<file path="src/rtl/mmio_uart_tx.sv">
`default_nettype none
// ============================================================================
// Module   : mmio_uart_tx
// Brief    : Memory-mapped 8N1 UART transmitter with a small byte FIFO,
//            sitting beside data memory on a single-cycle core's data port.
// Revision : 1.0
// ============================================================================
module mmio_uart_tx #(
    parameter logic [31:0] BASE_ADDR    = 32'hFFFF_0000,
    parameter int          CLKS_PER_BIT = 16,
    parameter int          FIFO_DEPTH   = 4
) (
    input  logic        clock,
    input  logic        reset,
    input  logic        we,
    input  logic [31:0] ra,
    input  logic [31:0] wd,
    output logic [31:0] rd,
    output logic        hit,
    output logic        tx
);

    localparam int PW = $clog2(FIFO_DEPTH);
    localparam int CW = PW + 1;
    localparam int BW = (CLKS_PER_BIT > 1) ? $clog2(CLKS_PER_BIT) : 1;

    localparam logic [BW-1:0] C_BAUD_LAST  = BW'(CLKS_PER_BIT - 1);
    localparam logic [CW-1:0] C_FULL_COUNT = CW'(FIFO_DEPTH);
    localparam logic [1:0]    C_SEL_TXDATA = 2'd0;
    localparam logic [1:0]    C_SEL_STATUS = 2'd1;
    localparam logic [1:0]    C_SEL_CTRL   = 2'd2;

    typedef enum logic [1:0] {
        ST_IDLE  = 2'd0,
        ST_START = 2'd1,
        ST_DATA  = 2'd2,
        ST_STOP  = 2'd3
    } state_t;

    state_t          r_state;
    state_t          w_state_next;
    logic            r_tx;
    logic            w_tx_next;
    logic [7:0]      r_shift;
    logic [7:0]      w_shift_next;
    logic [BW-1:0]   r_baud;
    logic [BW-1:0]   w_baud_next;
    logic [2:0]      r_bit_idx;
    logic [2:0]      w_bit_next;

    logic [7:0]      r_mem [FIFO_DEPTH];
    logic [PW-1:0]   r_wr_ptr;
    logic [PW-1:0]   r_rd_ptr;
    logic [CW-1:0]   r_count;
    logic            r_overflow;
    logic            r_enable;

    logic [1:0]      w_sel;
    logic            w_wr;
    logic            w_push_req;
    logic            w_push;
    logic            w_pop;
    logic            w_ovf_set;
    logic            w_ovf_clr;
    logic            w_ctrl_wr;
    logic            w_full;
    logic            w_empty;
    logic            w_busy;
    logic            w_can_pop;
    logic            w_baud_done;
    logic [7:0]      w_head;
    logic [3:0]      w_count4;
    logic            w_unused;

    assign hit         = (ra[31:4] == BASE_ADDR[31:4]);
    assign w_sel       = ra[3:2];
    assign w_wr        = we && hit;
    assign w_push_req  = w_wr && (w_sel == C_SEL_TXDATA);
    assign w_ovf_clr   = w_wr && (w_sel == C_SEL_STATUS) && wd[3];
    assign w_ctrl_wr   = w_wr && (w_sel == C_SEL_CTRL);

    assign w_full      = (r_count == C_FULL_COUNT);
    assign w_empty     = (r_count == '0);
    assign w_busy      = (r_state != ST_IDLE);
    assign w_can_pop   = r_enable && !w_empty;
    assign w_baud_done = (r_baud == C_BAUD_LAST);
    assign w_head      = r_mem[r_rd_ptr];
    assign w_count4    = 4'(r_count);

    // A pop in the same cycle frees the slot the full-FIFO push lands in.
    assign w_push      = w_push_req && (!w_full || w_pop);
    assign w_ovf_set   = w_push_req && w_full && !w_pop;

    assign w_unused    = ^{wd[31:8], ra[1:0]};

    always_comb begin
        w_state_next = r_state;
        w_tx_next    = r_tx;
        w_shift_next = r_shift;
        w_baud_next  = r_baud;
        w_bit_next   = r_bit_idx;
        w_pop        = 1'b0;
        case (r_state)
            ST_IDLE: begin
                w_baud_next = '0;
                if (w_can_pop) begin
                    w_pop        = 1'b1;
                    w_shift_next = w_head;
                    w_tx_next    = 1'b0;
                    w_state_next = ST_START;
                end
            end
            ST_START: begin
                if (w_baud_done) begin
                    w_baud_next  = '0;
                    w_bit_next   = 3'd0;
                    w_tx_next    = r_shift[0];
                    w_shift_next = {1'b0, r_shift[7:1]};
                    w_state_next = ST_DATA;
                end else begin
                    w_baud_next = r_baud + BW'(1);
                end
            end
            ST_DATA: begin
                if (w_baud_done) begin
                    w_baud_next = '0;
                    if (r_bit_idx == 3'd7) begin
                        w_tx_next    = 1'b1;
                        w_state_next = ST_STOP;
                    end else begin
                        w_bit_next   = r_bit_idx + 3'd1;
                        w_tx_next    = r_shift[0];
                        w_shift_next = {1'b0, r_shift[7:1]};
                    end
                end else begin
                    w_baud_next = r_baud + BW'(1);
                end
            end
            ST_STOP: begin
                if (w_baud_done) begin
                    w_baud_next = '0;
                    // Chain straight into the next start bit when data waits.
                    if (w_can_pop) begin
                        w_pop        = 1'b1;
                        w_shift_next = w_head;
                        w_tx_next    = 1'b0;
                        w_state_next = ST_START;
                    end else begin
                        w_state_next = ST_IDLE;
                    end
                end else begin
                    w_baud_next = r_baud + BW'(1);
                end
            end
            default: begin
                w_state_next = ST_IDLE;
            end
        endcase
    end

    always_ff @(posedge clock) begin
        if (reset) begin
            r_state   <= ST_IDLE;
            r_tx      <= 1'b1;
            r_shift   <= '0;
            r_baud    <= '0;
            r_bit_idx <= '0;
        end else begin
            r_state   <= w_state_next;
            r_tx      <= w_tx_next;
            r_shift   <= w_shift_next;
            r_baud    <= w_baud_next;
            r_bit_idx <= w_bit_next;
        end
    end

    always_ff @(posedge clock) begin
        if (reset) begin
            r_wr_ptr   <= '0;
            r_rd_ptr   <= '0;
            r_count    <= '0;
            r_overflow <= 1'b0;
            r_enable   <= 1'b1;
        end else begin
            if (w_push) begin
                r_wr_ptr <= r_wr_ptr + PW'(1);
            end
            if (w_pop) begin
                r_rd_ptr <= r_rd_ptr + PW'(1);
            end
            case ({w_push, w_pop})
                2'b10:   r_count <= r_count + CW'(1);
                2'b01:   r_count <= r_count - CW'(1);
                default: r_count <= r_count;
            endcase
            // A fresh overflow wins over a simultaneous clear.
            if (w_ovf_set) begin
                r_overflow <= 1'b1;
            end else if (w_ovf_clr) begin
                r_overflow <= 1'b0;
            end
            if (w_ctrl_wr) begin
                r_enable <= wd[0];
            end
        end
    end

    always_ff @(posedge clock) begin
        if (w_push) begin
            r_mem[r_wr_ptr] <= wd[7:0];
        end
    end

    always_comb begin
        rd = '0;
        if (hit) begin
            case (w_sel)
                C_SEL_STATUS: rd = {24'd0, w_count4, r_overflow, w_empty, w_full, w_busy};
                C_SEL_CTRL:   rd = {31'd0, r_enable};
                default:      rd = '0;
            endcase
        end
    end

    assign tx = r_tx;

endmodule
`default_nettype wire

</file>
<file path="config.mk">
export PLATFORM = ihp-sg13g2
export DESIGN_NAME = mmio_uart_tx
export DESIGN_NICKNAME = d
export VERILOG_FILES = /design/src/rtl/mmio_uart_tx.sv
export SDC_FILE = /design/constraint.sdc
export NUM_CORES = 1
export LEC_CHECK = 0
export ABC_AREA = 1
export BUFFER_PORTS_ARGS = -buffer_cell sg13g2_buf_2
export CAP_MARGIN = 25
export CORE_ASPECT_RATIO = 2
export CORE_MARGIN = 18
export CORE_UTILIZATION = 40
export CTS_CLUSTER_SIZE = 8
export DETAILED_ROUTE_END_ITERATION = 16
export MAX_ROUTING_LAYER = Metal4
export PLACE_DENSITY = 0.67
export SYNTH_ARGS = -nofsm -noshare
export SYNTH_HDL_FRONTEND = slang
export SYNTH_SLANG_ARGS = --single-unit
</file>
<file path="constraint.sdc">
create_clock -name clock -period 1.54 [get_ports clock]
set_clock_uncertainty 0.15 [all_clocks]
set_input_delay 0.308 -clock clock [delete_from_list [all_inputs] [get_ports clock]]
set_output_delay 0.308 -clock clock [all_outputs]
set_load 0.05 [all_outputs]
</file>
==> run summary <==
For this run, the number of Yosys warnings is 1. The all-layer global routing usage is 0.0982. The final cycle utilization of the critical path came out at 1.06. In the routed design, unresolved DRC markers number 0.

For this block, the via count after detailed routing is 3270. The number of nets in the layout is 714. The routed design has 13.0 mm of wire. The first-pass iteration count of the detailed router is 4. The total area of multi-input combinational cells is 2690 um^2. The type of element launching the critical path is a primary input. The count of inserted tapcells is 0. The area added between synthesis and finish came out at 41.9%. After routing the design area is 8870 um^2. Once detailed placement completed, the half-perimeter wirelength came to approximately 10 mm. The floorplan step set the die width to 124 um. The later pin in the worst-skew pair is clocked with a latency of 0.29 ns.

The wire length per cell after detailed routing came out at 20.0 um. Using the TritonRoute via totals, the vias-per-cell ratio works out to 5.05. The max-fanout violation count came out at 1. The sequential-to-total area share from yosys stat came out at 0.478. The number of library cell types mapped by synthesis is 27. The first-pass GRT wire length came out at 20.6 mm. The data arrival time of the critical path is about 1.2 ns. The clock-pin slew on the worst setup and hold paths is 0.03 ns.

The count of pins over their slew limit was 0. In the synthesized netlist, the number of instances is 454. After layout, the worst setup slack is -0.0893 ns. Leaving out fill and tap cells, the most frequent cell in the layout is o21ai_1. The flip-flop and latch area came out at about 3000 um^2. The number of endpoints failing setup at the final stage came out at 7.

The run finished, with violations left. The total congestion overflow after global routing came out at 0. The row count is 46.

The number of fillers in the final layout came out at 861. The maximum clock insertion buffer count is 2. The post-detailed-placement cell area came out at 7620 um^2.

The sink count of the clock tree is 61. VDD sags by at most 5.25 mV. The via count of the first global-routing pass is 3247. Data on the critical path is required at its endpoint by 1.08 ns.

The total power density per cell area is 564 nW/um^2. The starting density of the core is 0.409. The number of antenna diodes in the final layout is 0. The final critical delay including setup and external delays is 1.63 ns. The residual antenna-violating net count after detailed routing came out at 0.

The number of antenna violations at the first check in global routing came out at 0. The top cell types in the final layout, fill and taps aside, are o21ai_1, inv_1, buf_1, tiehi, dfrbpq_1. During I/O placement, the number of pins put on the boundary was 101. The register-to-register path setup slack came out at 0.07 ns. The core area came out at 15300 um^2. The weighted congestion reported at the end of routability-driven placement came out at 0.722. The share of final-layout standard cells stronger than drive strength 1 came out at 0.248. The number of max-capacitance violations reported is 0. Counting the buffers created by CTS gives 17.

The transition at the pin with the smallest max-transition slack came out at just under 0.2 ns. The tree is rooted in a buf_8. The number of H-tree levels came out at 4.

Setup repair after global routing could not meet its margin everywhere. STA classifies the critical path endpoint as an output port. The synthesized area came out at 6250 um^2. The maximum fanout along the worst path is 4.

The worst setup path is of the in -> out kind. The final sum of negative setup slack came out at -0.509 ns. The die extent in y is 213 um. The number of buffers inserted by port buffering came out at 49. The floorplan die area is between 20000 and 30000 um^2. The largest net degree at the start of global routing came out at 17. Derived from the worst setup path, the maximum achievable clock frequency is 614 MHz. The checks that failed: max-fanout violations, negative setup slack.

The average cell area after synthesis is approximately 14 um^2. In this run the worst hold path is classified as in -> reg. The number of endpoints with negative hold slack in the final report came out at 0. The first routing iteration left 249 violations.

TritonCTS built the clock tree. Synthesis inferred 61 register bits. The worst slew margin relative to its limit is 0.921. Once layout is complete, the utilization of the core stands at 0.580. The cell leakage power came out at 458 nW.
==> repair_timing <==
action / 4_1_cts / 5_1_grt
resized for setup: 35 / 31
setup endpoints to repair: 7 / 47
setup buffers: 3 / 5
hold buffers: 0 / 0
pin swaps: 5 / 6
==> power by group <==
part | total [W] | internal, W | switching [W]
combinational | 0.000649 | 0.000221 | 0.000428
sequential | 0.00223 | 0.00218 | 0.0000507
clock | 0.00212 | 0.00156 | 0.000568
==> cell families after synthesis <==
| group | Yosys count | synth area share |
|---|---|---|
| AO/OA/AOI/OAI | 118 | 0.171 |
| XOR/XNOR | 2 | 0.00465 |
| buffers and inverters | 102 | 0.111 |
| flip-flops | 61 | 0.478 |
| other | 2 | 0.00232 |
| AND/OR/NAND/NOR | 169 | 0.233 |
==> final cells by class <==
class	instances	area share
flip-flops and latches	61	0.338
multi-input cells	289	0.303
repair buffers	126	0.160
clock buffers	17	0.0845
tie cells	86	0.0704
inverters	66	0.0422
clock inverters	3	0.00184
==> per-stage QoR <==
step	setup WS [ns]	power, W	hold slack [ns]	cells
after floorplan	-0.172	0.00262	0.107	538
after global placement	-0.214	0.00283	0.122	623
after detailed placement	-0.220	0.00285	0.120	623
after CTS	-0.0822	0.00500	0.0532	646
after global routing	-0.182	0.00518	0.0545	648
final	-0.0893	0.00500	0.0590	648
==> registers in the layout, indices dropped and copies added (netlist names), named ones only <==
signal and cells:
r_mem 32, r_shift 8, r_baud 4, r_bit_idx 3
r_count 3, r_rd_ptr 2, r_state 2, r_wr_ptr 2
r_enable 1, r_overflow 1, tx 1
==> cells in the mapped netlist <==
library cell | count | area (um^2)
nand2_1 | 68 | 494
o21ai_1 | 66 | 599
inv_1 | 64 | 348
dfrbpq_1 | 61 | 2990
a21oi_1 | 52 | 472
buf_1 | 31 | 225
nor2_1 | 31 | 225
nand2_2 | 21 | 229
nor2_2 | 12 | 131
nor3_1 | 10 | 90.7
nand3_1 | 9 | 81.6
nor2b_1 | 5 | 45.4
buf_8 | 4 | 94.3
nand4_1 | 3 | 32.7
nor3_2 | 3 | 49.0
and2_1 | 2 | 18.1
inv_2 | 2 | 14.5
and3_1 | 1 | 12.7
buf_2 | 1 | 9.07
nand2b_1 | 1 | 9.07
nand2b_2 | 1 | 14.5
nor2b_2 | 1 | 12.7
nor4_1 | 1 | 10.9
tiehi | 1 | 7.26
tielo | 1 | 7.26
xnor2_1 | 1 | 14.5
xor2_1 | 1 | 14.5
==> final timing paths <==
kind | cells past startpoint | end | from
min | 3 | r_mem[1][4] | wd[4]
max | 10 | rd[6] | ra[11]
min reg2reg | 1 | r_baud[0] | r_baud[0]
max reg2reg | 13 | r_mem[0][4] | r_count[1]
==> critical path, cell delays in order <==
cell	delay, ns
buf_16	0.06
nor2_2	0.07
nand2_2	0.07
nor4_2	0.15
nand2_2	0.08
nor3_2	0.10
inv_2	0.08
buf_8	0.09
nor2_2	0.07
buf_8	0.10
==> per-layer routing <==
| metal | up-vias | track usage | routed length, um |
|---|---|---|---|
| Metal1 | 1780 | - | - |
| Metal2 | 1411 | 0.212 | 7770 |
| Metal3 | 79 | 0.0864 | 4500 |
| Metal4 | 0 | 0 | 699 |
| Metal5 | - | - | 0 |
Note: power is estimated with default switching activity, not from simulation.
